`src/rtl/multi_nibble_adder_pkg.sv`:
```
// Shared definitions for the nibble-serial adder: slice width, FSM states
// and the counter-width helper.
package multi_nibble_adder_pkg;

  // Width of one arithmetic slice; operands are processed this many bits per clock.
  localparam int SLICE_W = 4;

  typedef enum logic {
    IDLE = 1'b0,
    ADD  = 1'b1
  } state_e;

  // Nibble counter width; a single-nibble build still needs a 1-bit counter.
  function automatic int cnt_width(input int nibbles);
    return (nibbles > 1) ? $clog2(nibbles) : 1;
  endfunction

endpackage : multi_nibble_adder_pkg

```
`src/rtl/multi_nibble_adder_fa4.sv`:
```
// Combinational 4-bit full adder: the single arithmetic slice of the serial adder.
module multi_nibble_adder_fa4
  import multi_nibble_adder_pkg::*;
(
  input  logic [SLICE_W-1:0] a,
  input  logic [SLICE_W-1:0] b,
  input  logic               c_in,
  output logic [SLICE_W-1:0] s,
  output logic               c_out
);

  // Widen before adding so the carry lands in the extra top bit.
  assign {c_out, s} = {1'b0, a} + {1'b0, b} + {{SLICE_W{1'b0}}, c_in};

endmodule : multi_nibble_adder_fa4

```
`src/rtl/multi_nibble_adder.sv`:
```
// Nibble-serial adder: one 4-bit slice is reused for NIBBLES clocks to form
// {c_out, sum} = a + b + c_in, with a one-cycle done pulse per result.
module multi_nibble_adder
  import multi_nibble_adder_pkg::*;
#(
  parameter  int NIBBLES = 4,
  localparam int W       = SLICE_W * NIBBLES
) (
  input  logic         clk,
  input  logic         rst,
  input  logic         start,
  input  logic [W-1:0] a,
  input  logic [W-1:0] b,
  input  logic         c_in,
  output logic         ready,
  output logic [W-1:0] sum,
  output logic         c_out,
  output logic         done
);

  localparam int               CNT_W    = cnt_width(NIBBLES);
  localparam logic [CNT_W-1:0] LAST_CNT = CNT_W'(NIBBLES - 1);

  state_e             state_q,  state_d;
  logic [CNT_W-1:0]   cnt_q,    cnt_d;
  logic [W-1:0]       a_sh_q,   a_sh_d;
  logic [W-1:0]       b_sh_q,   b_sh_d;
  logic [W-1:0]       sum_sh_q, sum_sh_d;
  logic               carry_q,  carry_d;
  logic [W-1:0]       sum_q,    sum_d;
  logic               c_out_q,  c_out_d;
  logic               done_q,   done_d;

  logic [SLICE_W-1:0]   slice_s;
  logic                 slice_c;
  logic [W+SLICE_W-1:0] sum_cat;
  logic [W-1:0]         sum_shifted;

  // The one and only adder: low nibbles of both operand shifters plus the carry.
  multi_nibble_adder_fa4 u_slice (
    .a     (a_sh_q[SLICE_W-1:0]),
    .b     (b_sh_q[SLICE_W-1:0]),
    .c_in  (carry_q),
    .s     (slice_s),
    .c_out (slice_c)
  );

  // New slice result enters at the top; after NIBBLES shifts the low nibble
  // computed first sits at bit 0. Concatenating first keeps this valid for W = 4.
  assign sum_cat     = {slice_s, sum_sh_q};
  assign sum_shifted = sum_cat[W+SLICE_W-1:SLICE_W];

  // Next-state and datapath control for the IDLE/ADD sequencer.
  always_comb begin
    // NOTE: every variable gets its hold value first so no path leaves it unassigned (no latches).
    state_d  = state_q;
    cnt_d    = cnt_q;
    a_sh_d   = a_sh_q;
    b_sh_d   = b_sh_q;
    sum_sh_d = sum_sh_q;
    carry_d  = carry_q;
    sum_d    = sum_q;
    c_out_d  = c_out_q;
    done_d   = 1'b0;

    unique case (state_q)
      IDLE: begin
        if (start) begin
          a_sh_d  = a;
          b_sh_d  = b;
          carry_d = c_in;
          cnt_d   = '0;
          state_d = ADD;
        end
      end
      ADD: begin
        a_sh_d   = a_sh_q >> SLICE_W;
        b_sh_d   = b_sh_q >> SLICE_W;
        sum_sh_d = sum_shifted;
        carry_d  = slice_c;
        cnt_d    = cnt_q + CNT_W'(1);
        if (cnt_q == LAST_CNT) begin
          sum_d   = sum_shifted;
          c_out_d = slice_c;
          done_d  = 1'b1;
          cnt_d   = '0;
          state_d = IDLE;
        end
      end
      default: state_d = IDLE;
    endcase
  end

  // All sequential state in one register bank with asynchronous reset.
  always_ff @(posedge clk or posedge rst) begin
    if (rst) begin
      state_q  <= IDLE;
      cnt_q    <= '0;
      a_sh_q   <= '0;
      b_sh_q   <= '0;
      sum_sh_q <= '0;
      carry_q  <= 1'b0;
      sum_q    <= '0;
      c_out_q  <= 1'b0;
      done_q   <= 1'b0;
    end else begin
      // NOTE: non-blocking so every register samples the pre-edge values of the others.
      state_q  <= state_d;
      cnt_q    <= cnt_d;
      a_sh_q   <= a_sh_d;
      b_sh_q   <= b_sh_d;
      sum_sh_q <= sum_sh_d;
      carry_q  <= carry_d;
      sum_q    <= sum_d;
      c_out_q  <= c_out_d;
      done_q   <= done_d;
    end
  end

  assign ready = (state_q == IDLE);
  assign sum   = sum_q;
  assign c_out = c_out_q;
  assign done  = done_q;

endmodule : multi_nibble_adder

```
`config.mk`:
```
export PLATFORM = ihp-sg13g2
export DESIGN_NAME = multi_nibble_adder
export DESIGN_NICKNAME = d
export VERILOG_FILES = /design/src/rtl/multi_nibble_adder_pkg.sv /design/src/rtl/multi_nibble_adder_fa4.sv /design/src/rtl/multi_nibble_adder.sv
export SDC_FILE = /design/constraint.sdc
export NUM_CORES = 1
export LEC_CHECK = 0
export BUFFER_PORTS_ARGS = -buffer_cell sg13g2_buf_2
export CAP_MARGIN = 20
export CORE_MARGIN = 20
export CORE_UTILIZATION = 55
export DETAILED_ROUTE_END_ITERATION = 8
export GPL_ROUTABILITY_DRIVEN = 0
export PLACE_DENSITY = 0.87
export SYNTH_ARGS = -nofsm -noshare
export SYNTH_HDL_FRONTEND = slang
export SYNTH_SLANG_ARGS = --single-unit
```
`constraint.sdc`:
```
create_clock -name clk -period 2.2 [get_ports clk]
set_input_delay 0.22 -clock clk [delete_from_list [all_inputs] [get_ports clk]]
set_output_delay 0.22 -clock clk [all_outputs]
set_load 0.1 [all_outputs]
```
**Word level (Yosys, flattened, before mapping)**

Cells that the tools add are included.

- Add/subtract/negate cells: 3
- Eq/ne operators: 2
- Muxes and demuxes: 14
- Bitwise operators: 1
- Reductions and logical operators: 1

Operators with widths:

| operator | number |
|---|---|
| case mux 16 bit (2 select lines) | 2 |
| two-way mux 16 bit | 2 |
| adder 4 x 4 -> 5 bit | 1 |
| adder 5 x 1 -> 5 bit | 1 |
| two-way mux 1 bit | 5 |
| two-way mux 2 bit | 2 |
| case mux 1 bit (2 select lines) | 2 |
| case mux 2 bit (2 select lines) | 1 |
| adder 2 x 1 -> 2 bit (second input constant) | 1 |
| == test 2 bit (second input constant) | 1 |
| inequality test 2 bit (second input constant) | 1 |
| AND reduction 2 bit | 1 |
| NOT 1 bit | 1 |

- Register bits: 70
- Input bits: 36
- Output and inout port bits: 19
- Logic and storage cells: 30

**Depth between registers and ports, before layout**

Gate-level depths: netlist (run 1).

- Word-level depth: 3
- Mapped depth: 6

**Cells and area by module**

Synthesis (run 1) repeated with hierarchy kept, for this count alone.

- Cell total of the unflattened synthesis: 212
- Area, all modules: 5419.6 um2

By module, submodules not included:

| module | instances | cells an instance | area an instance (um2) | seq. area each (um2) |
|---|---|---|---|---|
| multi_nibble_adder | 1 | 191 | 5176.5 | 3233.3 |
| multi_nibble_adder_fa4 | 1 | 21 | 243.1 | 0.0 |

**Worst setup path after synthesis (run 1)**

Ideal clock, no wire load.

- Path kind: reg-to-reg
- Start: reg state_q
- End: reg sum_sh_q[13]
- Library setup time: 0.140 ns
- Arrival: 0.795 ns
- Required time: 2.060 ns
- Slack: 1.265 ns
- Stages on the path, launching flop included: 5
- Cells stage by stage: dfrbpq_1 > buf_2 > inv_1 > nand2_1 > o21ai_1

RTL lines:

| item | line | text |
|---|---|---|
| start: declaration | multi_nibble_adder.sv:24 | `state_e state_q, state_d;` |
| start signal: assignment | multi_nibble_adder.sv:108 | `state_q <= state_d;` |
| end signal: assignment | multi_nibble_adder.sv:112 | `sum_sh_q <= sum_sh_d;` |
| end: declaration | multi_nibble_adder.sv:28 | `logic [W-1:0] sum_sh_q, sum_sh_d;` |

**Worst setup path in the final report (run 1)**

- Start: reg state_q
- End: out ready

- Cells in the longest elaborated chain, start to end: 1

RTL lines:

| item | line | text |
|---|---|---|
| NOT 1 bit | n/a |  |
| end: declaration | multi_nibble_adder.sv:15 | `output logic ready,` |

No other way between the ends.

==> results.md, run 1 <==
- Setup WS pre-CTS: between 1000 and 1500 ps
- Setup bufs post-CTS: 0
- GR Overflow Total: 0
- Commonest non-fill, non-tap cell in the layout: dfrbpq_1
- Worst EP required: 1980 ps
- Hold/Removal Path Class: primary input to flip-flop
- Crit path time final: approximately 1200 ps
- Rel. slew slack: 90.46%
- Final setup viols: 0
- Die height: about 140 µm
- Number of diodes: 0
- Crit path largest cell delay: roughly 260 ps
- Clk buf depth: 2
- Worst setup SP type: flip-flop
- Mean area per synthesized cell: around 19 µm²
- Failing checks: max-fanout violations
- Core region area: just over 9000 µm²
- PortBufs: 54
- Netlist cell types: 26
- Sequential power share: between 50 and 60%
- Post-CTS Hold Buffers: 0
- Clk network pwr share: a little under a fifth
- Register area share after synthesis: about three fifths
- Die area: around 19000 µm²
- H-tree depth: 4
- FP Rows: 25
- Antenna Violating Nets Remaining: 0
- Slowest cell on the critical path: buf_2
- Crit path DAT: between 900 and 1000 ps
- Peak VDD IR: 0.01092 V
- Post-CTS Resized: 0
- Vias in the first global route: around 2.3k
- Syn Inst Count: roughly 280
- Max-fanout violation count: 1
- Fin. max-slew vios: 0
- I/O Pins: 55
- CTS clk-pin slew, worst paths: 30 ps
- Placed insts: roughly 350
- Via density: 5.802
- Clock Latency Late Sink: 330 ps
- Root buf cell: buf_4
- Starting density of the core: between 50% and 60%
- Cells along the critical path: inv_1, buf_2
- Synthesized flop and latch total: 66
- Routed wire per std cell: roughly 23 µm
- Crit Path Category: flip-flop to output pin
- Critical Path End Type: output pin
- RSZ-0062 raised after global routing: false
- Setup TNS: 0 ps
- Pwr dens: roughly 750 nW/µm²
- Iter 0 DRT Violations: 134
- Cell Area, Synth: 5401 µm²
- CTS tree: built
- First-pass iteration count of the detailed router: 4
- Total of max-cap violations: 0
- Pleak: roughly 230 nW
- Fin crit share: a little over half
- Most frequent cells in the layout: 66 x dfrbpq_1, 54 x buf_2, 45 x nand2_1, 34 x a21oi_1, 34 x o21ai_1
- Switch Pwr: ~1.5 mW
- Synthesized Nets: 320
- Final Hold Fails: 0
- Share of cells above drive strength 1: between 10% and 20%
- Clock sink count: 66
- Synth-to-layout area growth: 19.08%
- Final Skew: 4.815 ps
- Worst slew pin tran: 239.2 ps
- Worst Hold Margin: approximately 62 ps
- Vias: between 2k and 2.5k
- Sw Share: 30.29%
- Die Width: between 100 and 150 µm
- Combinational group share of total power: 29.8%
- Tot GR Track Use: approximately 6.6%
- CP Max Fanout: 6
- DRC: 0
- Initial antenna violation count: 0
- Internal power: 3.349 mW
- Setup ws final: just over 1000 ps
- DPL Wire Length: roughly 6.7 mm
- Well Taps: 0
- Drt total wl: approximately 9.0 mm
- Peak Freq: roughly 860 MHz
- Outcome: finished with violations
- Largest net degree at the start of global routing: 17
- First-pass GRT wire length: 14.13 mm
- Warnings, synthesis: 1
- Non-Filler Instances: 384
- Cts bufs inserted: 17
- # nets final: roughly 410
[cells by family after synthesis]
kind of cell	after synthesis	synth area share (%)
compound gates	72	12.43
xor+xnor	8	2.150
mux	23	7.760
simple gates	93	14.24
flops	66	59.86
buf+inv	22	3.561
[synth_stat cells]
| cell | count | area share (%) |
|---|---|---|
| a221oi_1 | 2 | 0.54 |
| buf_4 | 1 | 0.27 |
| mux2_1 | 22 | 7.4 |
| mux2_2 | 1 | 0.37 |
| xnor2_1 | 5 | 1.3 |
| buf_8 | 1 | 0.44 |
| and2_1 | 2 | 0.34 |
| xor2_1 | 3 | 0.81 |
| inv_1 | 4 | 0.40 |
| or2_1 | 1 | 0.17 |
| o21ai_1 | 34 | 5.7 |
| nor2_1 | 7 | 0.94 |
| nand3_1 | 1 | 0.17 |
| or3_1 | 1 | 0.24 |
| nor2b_1 | 25 | 4.2 |
| a21oi_2 | 1 | 0.27 |
| buf_2 | 7 | 1.2 |
| nand2_1 | 45 | 6.0 |
| a22oi_1 | 1 | 0.20 |
| inv_4 | 1 | 0.20 |
| buf_1 | 8 | 1.1 |
| nor4_2 | 1 | 0.40 |
| nand2b_1 | 9 | 1.5 |
| a21oi_1 | 34 | 5.7 |
| dfrbpq_1 | 66 | 60 |
| and3_1 | 1 | 0.24 |
[final timing paths]
| path | from | to | slack, ps | cells past startpoint |
|---|---|---|---|---|
| worst max-delay path | state_q$_DFF_PP0_ | ready | 1030 | 2 |
| worst min-delay path | b[14] | b_sh_q[14]$_DFFE_PP0P_ | 60 | 3 |
| worst max register to register | state_q$_DFF_PP0_ | b_sh_q[9]$_DFFE_PP0P_ | 1060 | 5 |
| worst min register to register | sum[14]$_DFFE_PP0P_ | sum[14]$_DFFE_PP0P_ | 280 | 2 |
| max in group asynchronous | rst | b_sh_q[1]$_DFFE_PP0P_ | 1450 | 4 |
| min in group asynchronous | rst | a_sh_q[5]$_DFFE_PP0P_ | 170 | 2 |
[registers in the layout (all words and copies together) (netlist names)]
name	cells
cnt_q	2
c_out	1
sum	16
b_sh_q	16
done	1
a_sh_q	16
carry_q	1
sum_sh_q	12
state_q	1
[power groups by stage]
stage	clock, mW	combinational (mW)	sequential [mW]
3_3_place_gp	0	1.39	2.47
3_5_place_dp	0	1.42	2.48
4_1_cts	0.922	1.44	2.47
5_1_grt	0.967	1.53	2.50
2_1_floorplan	0	0.732	2.88
6_report	0.908	1.43	2.47
[worst max-delay path: cells and delay by family (launching register included)]
family | cells | cell delay, ps
DFF | 1 | 230
buffers and inverters | 2 | 400
[per-layer routing]
layer | wire, µm | up-vias | GRT usage (%) | share of wire [%]
Metal1 | - | 1202 | - | -
Metal2 | 4760 | 986 | 17.10 | 53
Metal3 | 4007 | 40 | 10.32 | 44
Metal4 | 255 | 0 | 0 | 2.8
Metal5 | 0 | - | 0 | 0
[through the flow]
step	utilization [%]	total power [mW]	instance area, µm²
after floorplan	-	3.615	5401
after global placement	63.83	3.854	5964
after detailed placement	63.83	3.904	5964
after CTS	68.84	4.831	6432
after global routing	68.84	5.001	6432
final	68.84	4.804	6432
[cell type report]
type | count | area (µm²)
clock buffers | 17 | 391.9
repair buffers | 86 | 722.1
flip-flops and latches | 66 | 3233
multi-input cells | 196 | 1976
fillers | 421 | 2912
inverters | 5 | 32.66
clock inverters | 14 | 76.20
Power figures use the tool's default switching activity.
==> run 2, diff against run 1 <==
Settings changed: ABC_AREA from default to 1.
Clock period 2.2 ns to 1.2 ns, I/O delays scaled along.
==> run 2 against run 1 <==
The run still ends with max-fanout violations unresolved. Power is 87% higher. Flip-flop and latch count stayed put. Highest routed layer unchanged. Sequential share of layout area is 2.5 points lower. Via count is 9.1% higher. Utilization is 8.4 points higher. Cell count is 14% higher. Sequential power is 85% higher. Routed wire length is 14% higher. Critical path depth is 3 higher. First-iteration DRC count is 40% higher.
==> results.md, run 2 <==
- Metal3 wire len: 4.184 mm (+4.4%)
- Pleak: 181.6 nW (-20%)
- Core region area: 8753 µm² (-6.3%)
- Starting density of the core: 59.14% (+1.3 points)
- Antenna Violating Nets Remaining: 0 (unchanged)
- Final Skew: 6.925 ps (+2.110 ps)
- GR Overflow Total: 0 (unchanged)
- Clock sink count: 66 (unchanged)
- # nets final: 463 (+13%)
- Vias in the first global route: 2554 (+13%)
- Well Taps: 0 (unchanged)
- Fin. max-slew vios: 0 (unchanged)
- Hold/Removal Path Class: primary input to flip-flop
- Crit path max-delay family: buffers and inverters
- Final setup viols: 0 (unchanged)
- Die area: 18770 µm² (-3.0%)
- Peak Freq: about 900 MHz
- Clk buf depth: 2 (unchanged)
- Share of cells above drive strength 1: 18.22% (-1.3 points)
- I/O Pins: 55 (unchanged)
- Register area share after synthesis: 62.46% (+2.6 points)
- Non-Filler Instances: 439 (+14%)
- Critical Path End Type: flip-flop
- Post-CTS Hold Buffers: 30 (+30)
- Crit path DAT: 1290 ps (+340 ps)
- Cells along the critical path: buf_1, buf_1, buf_1, nand2_1, nand3_1
- Outcome: finished with violations
- Syn Inst Count: 304 (+7.0%)
- DPL Wire Length: 7.294 mm (+8.3%)
- Netlist cell types: 20 (-23%)
- Post-CTS Resized: 0 (unchanged)
- Drt total wl: 10.33 mm (+14%)
- Synthesized flop and latch total: 66 (unchanged)
- Routed wire per std cell: 23.53 µm (+0.15%)
- Worst EP required: 1410 ps (-570 ps)
- Pwr dens: 1329 nW/µm² (+78%)
- Final Hold Fails: 0 (unchanged)
- Iter 0 DRT Violations: 187 (+40%)
- Setup bufs post-CTS: 0 (unchanged)
- Commonest non-fill, non-tap cell in the layout: nand2_1
- Total of max-cap violations: 0 (unchanged)
- Worst setup SP type: flip-flop
- Most frequent cell after synthesis: nand2_1
- CTS tree: built
- Setup WS pre-CTS: 171.8 ps (-861.4 ps)
- First-pass iteration count of the detailed router: 4 (unchanged)
- Placed insts: 378 (+7.1%)
- Synth area leader: dfrbpq_1
- First-pass GRT wire length: 16.75 mm (+19%)
- Routed wire length on Metal4: 379 µm (+49%)
- Root buf cell: buf_4
- Die height: 137.0 µm (-1.5%)
- Die Width: 137.0 µm (-1.5%)
- Via density: 5.535 (-4.6%)
- H-tree depth: 4 (unchanged)
- Worst slew pin tran: 254.6 ps (+15.46 ps)
- Placed inst area: 5804 µm² (-2.7%)
- Buf+Inv Stages, Crit Path: 3 (+1)
- Setup TNS: 0 ps (unchanged)
- CP Max Fanout: 7 (+1)
- CP dominant cell by count: buf_1
- Cell Area, Synth: 5176 µm² (-4.2%)
- Most area-consuming cells after synthesis: dfrbpq_1 62%, nand2_1 15%, nand3_1 4.7%, o21ai_1 3.2%, a21oi_1 2.5%
- Vias: 2430 (+9.1%)
- RSZ-0062 raised after global routing: false
- Dominant synthesized flop cell: dfrbpq_1
- Rel. slew slack: 89.84% (-0.62 points)
- Cts bufs inserted: 17 (unchanged)
- Peak VDD IR: 0.01010 V (-7.5%)
- Clock Latency Late Sink: 330 ps (about the same)
- Crit path time final: roughly 1100 ps
- Most frequent cells in the layout: 107 x nand2_1, 66 x dfrbpq_1, 54 x buf_2, 35 x inv_1, 33 x buf_1
- CTS clk-pin slew, worst paths: 40 ps (about the same)
- Fin crit share: between 90% and 100%
- Failing checks: max-fanout violations
- FP Rows: 24 (-4.0%)
- Fin util: 77.26% (+8.4 points)
- Slowest cell on the critical path: dfrbpq_1
- Crit Path Category: flip-flop to flip-flop
- Setup ws final: 111.9 ps (-918.8 ps)
- DRT Metal2 WL: 5.768 mm (+21%)
- Initial antenna violation count: 0 (unchanged)
- Post-synth top area share: 62.46% (+2.6 points)
- PortBufs: 54 (unchanged)
- DRC: 0 (unchanged)
- Largest net degree at the start of global routing: 17 (unchanged)
- Mean area per synthesized cell: 17.03 µm² (-10%)
- Tot GR Track Use: 7.970% (+1.3 points)
- Crit path largest cell delay: 250 ps (about the same)
- Synthesized Nets: 340 (+6.3%)
- Finished Cell Area: 6762 µm² (+5.1%)
- Number of diodes: 0 (unchanged)
- Warnings, synthesis: 1 (unchanged)
- Synth-to-layout area growth: 30.63%
- Post-synth top cells: 107 x nand2_1, 66 x dfrbpq_1, 27 x nand3_1
- Max-fanout violation count: 1 (unchanged)
-- run 2: changes by cell type in the layout (fill, tap and decap cells not counted), moves of 17 or more --
cell           before  now
nor2b_1            25    1
nand3_1             1   27
dlygate4sd3_1       0   30
mux2_1             22    4
nand2_1            45  107
a21oi_1            34   14
inv_1              18   35
-- run 2: worst paths after layout --
check | endpoint | start | slack [ps] | depth (start not counted)
setup / recovery | b_sh_q[3]$_DFFE_PP0P_ | state_q$_DFF_PP0_ | 110 | 5
hold / removal | carry_q$_DFFE_PP0P_ | c_in | 4 | 3
setup reg to reg | b_sh_q[3]$_DFFE_PP0P_ | state_q$_DFF_PP0_ | 110 | 5
hold reg to reg | sum_sh_q[7]$_DFFE_PP0P_ | sum_sh_q[11]$_DFFE_PP0P_ | 290 | 2
max in group asynchronous | b_sh_q[1]$_DFFE_PP0P_ | rst | 710 | 4
min in group asynchronous | sum[11]$_DFFE_PP0P_ | rst | 140 | 3
-- run 2: stage by stage --
step | hold slack, ps | power (mW)
global placement | 267.9 | 7.122
global route | 2.834 | 9.368
detailed placement | 279.7 | 7.244
floorplan | 230.3 | 6.577
CTS | 1.286 | 8.987
finish | 3.686 | 8.986
-- run 2: worst min-delay path: stages --
cell and delay [ps]:
buf_2 60, a22oi_1 60, nand2_1 40
-- run 2: metal layers --
metal / track usage (%) / part of all wire [%]
Metal5: 0 / 0
Metal4: 0.2447 / 3.7
Metal3: 11.31 / 40
Metal2: 21.66 / 56
-- run 2: power breakdown --
part / switching [mW] / total (mW) / internal, mW
logic: 1.97 / 2.74 / 0.770
clock network: 0.636 / 1.67 / 1.04
registers: 0.338 / 4.57 / 4.23
total: 2.94 / 8.99 / 6.04
-- run 2: cell type report --
type	instances	area, µm²
timing repair buffer	118	1243
inverter	24	139.7
clock inverter	14	76.20
multi-input combinational	200	1678
fill	334	1990
sequential	66	3233
clock buffer	17	391.9
-- run 2: cells by family after synthesis --
kind of cell    count (synthesis)  share of synthesized area [%]
mux                             4                          1.402
buf+inv                        38                          5.117
simple gates                  156                          23.31
flops                          66                          62.46
xor+xnor                        6                          1.682
compound gates                 34                          6.027
==> run 3, diff against run 2 <==
Settings changed: CELL_PAD_IN_SITES_DETAIL_PLACEMENT from default to 1, CELL_PAD_IN_SITES_GLOBAL_PLACEMENT from default to 2, CORE_UTILIZATION 55 to 37, SYNTH_HIERARCHICAL from default to 1.
==> run 3 against run 2 <==
The flow still finishes with violations (max-fanout violations). Sequential share of layout area down 1.6 points. Clock skew is 3.0 ps lower. Synthesized area rose by 4.4%. Global-route usage down 2.3 points. Non-clock buffer count is 6 higher. Routed wire length decreased by 0.33%. Sequential power down 1%. Clock-buffer cell count stayed put. Critical path type is now flip-flop to output pin. Largest cell class unchanged.
==> results.md, run 3 <==
- Post-synth top area share: 59.82% (-2.6 points)
- Simple-gate share of the synthesized area: 28.40% (+5.1 points)
- Initial antenna violation count: 0 (unchanged)
- First-pass GRT wire length: 16.39 mm (-2.1%)
- H-tree depth: 4 (unchanged)
- Synthesized Nets: 357 (+5.0%)
- Finished Cell Area: 6989 µm² (+3.4%)
- Crit Path Category: flip-flop to output pin
- FP Rows: 31 (+29%)
- CTS clk-pin slew, worst paths: 30 ps (about the same)
- Routed wire per std cell: 22.43 µm (-4.7%)
- I/O Pins: 55 (unchanged)
- Fin crit share: 89.44% (-1.2 points)
- CTS tree: built
- Final setup viols: 0 (unchanged)
- Cts bufs inserted: 17 (unchanged)
- Sequential cell area: 3233 µm² (unchanged)
- Setup TNS: 0 ps (unchanged)
- Antenna Violating Nets Remaining: 0 (unchanged)
- Tot GR Track Use: 5.691% (-2.3 points)
- Most frequent cells in the layout: 126 x nand2_1, 66 x dfrbpq_1, 57 x buf_2, 52 x nand3_1, 33 x dlygate4sd3_1
- Crit path DAT: 950 ps (-340 ps)
- Die height: 160.9 µm (+17%)
- Iter 0 DRT Violations: 60 (-68%)
- # nets final: 483 (+4.3%)
- Setup ws final: 126.8 ps (+14.85 ps)
- Peak VDD IR: 0.01970 V (+95%)
- Worst slew pin tran: 314.4 ps (+59.74 ps)
- Commonest non-fill, non-tap cell in the layout: nand2_1
- Fin util: 49.51% (-28 points)
- Complex-gate fraction of the synthesized area: 3.021% (-3.0 points)
- Rel. slew slack: 87.46% (-2.4 points)
- Final Skew: 3.960 ps (-2.964 ps)
- Syn Inst Count: 321 (+5.6%)
- Die area: 25880 µm² (+38%)
- Setup WS pre-CTS: 231.9 ps (+60.15 ps)
- Most frequent cell after synthesis: nand2_1
- Share of cells above drive strength 1: 18.74% (+0.51 points)
- Register area share after synthesis: 59.82% (-2.6 points)
- GR Overflow Total: 0 (unchanged)
- Largest family of logic cells by synthesized area: simple AND/OR/NAND/NOR gates
- Hold/Removal Path Class: primary input to flip-flop
- Worst Hold Margin: 54.53 ps (+50.84 ps)
- Warnings, synthesis: 4 (+3)
- DPL Wire Length: 7.677 mm (+5.3%)
- Failing checks: max-fanout violations
- Worst setup SP type: flip-flop
- Placed inst area: 5968 µm² (+2.8%)
- Well Taps: 0 (unchanged)
- Outcome: finished with violations
- Critical Path End Type: output pin
- Worst EP required: 1080 ps (-330 ps)
- Fin. max-slew vios: 0 (unchanged)
- Placed insts: 395 (+4.5%)
- Total of max-cap violations: 0 (unchanged)
- Final Hold Fails: 0 (unchanged)
- Crit path time final: 1073 ps (-14.85 ps)
- Drt total wl: 10.30 mm (-0.33%)
- Synth-to-layout area growth: 29.31%
- Vias: 2409 (-0.86%)
- Clock sink count: 66 (unchanged)
- Number of diodes: 0 (unchanged)
- Mean area per synthesized cell: 16.84 µm² (-1.1%)
- RSZ-0062 raised after global routing: false
- Largest net degree at the start of global routing: 17 (unchanged)
- Netlist cell types: 17 (-15%)
- Max-fanout violation count: 1 (unchanged)
- Mux cell area share after synthesis: 1.343% (-0.059 points)
- First-pass iteration count of the detailed router: 6 (+2)
- Starting density of the core: 38.29% (-21 points)
- DRC: 0 (unchanged)
- Cell Area, Synth: 5405 µm² (+4.4%)
- Synth area leader: dfrbpq_1
- Root buf cell: buf_4
- Filler cells: 955 (+190%)
- Peak Freq: 931.8 MHz (+1.4%)
- PortBufs: 54 (unchanged)
- CP Max Fanout: 8 (+1)
- Clk buf depth: 2 (unchanged)
- Clock Latency Late Sink: 330 ps (about the same)
- Pleak: 453.3 nW (+150%)
- Most area-consuming cells after synthesis: dfrbpq_1 60%, nand2_1 17%, nand3_1 8.7%, o21ai_1 2.3%, buf_8 2.2%
- Pwr dens: 1259 nW/µm² (-5.2%)
- Total power draw: 8.802 mW (-2.1%)
- Post-synth top cells: 126 x nand2_1, 66 x dfrbpq_1, 52 x nand3_1
- Dominant synthesized flop cell: dfrbpq_1
- Multi-input combinational cell area: 1858 µm² (+11%)
- Setup bufs post-CTS: 0 (unchanged)
- Die Width: 160.9 µm (+17%)
- Core region area: 14120 µm² (+61%)
- Vias in the first global route: 2610 (+2.2%)
- Non-Filler Instances: 459 (+4.6%)
- Post-synthesis xor/xnor area fraction: 1.611% (-0.071 points)
- Synthesized flop and latch total: 66 (unchanged)
- Via density: 5.248 (-5.2%)
[run 3: metal layers]
layer	vias up	wire, µm	share of wire [%]	GRT usage (%)
Metal1	1346	-	-	-
Metal2	1043	5811	56	14.77
Metal3	20	4405	43	8.720
Metal4	0	79	0.77	0
Metal5	-	0	0	0
[run 3: final cells by class]
type                    instances  share of cell area (%)
clock inverters                14                   1.090
multi-input cells             222                   26.58
flip-flops and latches         66                   46.26
repair buffers                124                   19.11
inverters                      16                   1.350
clock buffers                  17                   5.607
[run 3: kinds of logic (layout without fill, tap and decap cells)]
| kind of cell | count (synthesis) | in the layout |
|---|---|---|
| buf+inv | 33 | 171 |
| mux | 4 | 4 |
| flops | 66 | 66 |
| xor+xnor | 6 | 6 |
| simple gates | 194 | 194 |
| compound gates | 18 | 18 |
[run 3: path summary, 6_finish.rpt]
path                                         start  slack, ps                      to  depth (start not counted)
min in group asynchronous                      rst         60  a_sh_q[15]$_DFFE_PP0P_                          2
max in group asynchronous                      rst        710   b_sh_q[4]$_DFFE_PP0P_                          4
min reg2reg                sum_sh_q[9]$_DFFE_PP0P_        290      sum[5]$_DFFE_PP0P_                          2
max reg2reg                      state_q$_DFF_PP0_        210   b_sh_q[4]$_DFFE_PP0P_                          5
min                                          start         50   a_sh_q[9]$_DFFE_PP0P_                          3
max                              state_q$_DFF_PP0_        130                   ready                          3
[run 3: timing repair]
action | in CTS | in global routing
hold buffers | 32 | 1
endpoints found under the setup margin | 0 | 1
hold endpoints to repair | 32 | 1
resized for setup | 0 | 2
[run 3: report_power, final]
group | switching, mW | internal [mW] | total, mW
clock network | 0.639 | 1.04 | 1.68
registers | 0.315 | 4.21 | 4.52
logic | 1.78 | 0.826 | 2.60
[run 3: critical path, stage by stage, from the launching register on]
cell,delay (ps)
dfrbpq_1,190
inv_1,60
buf_1,200
buf_8,170
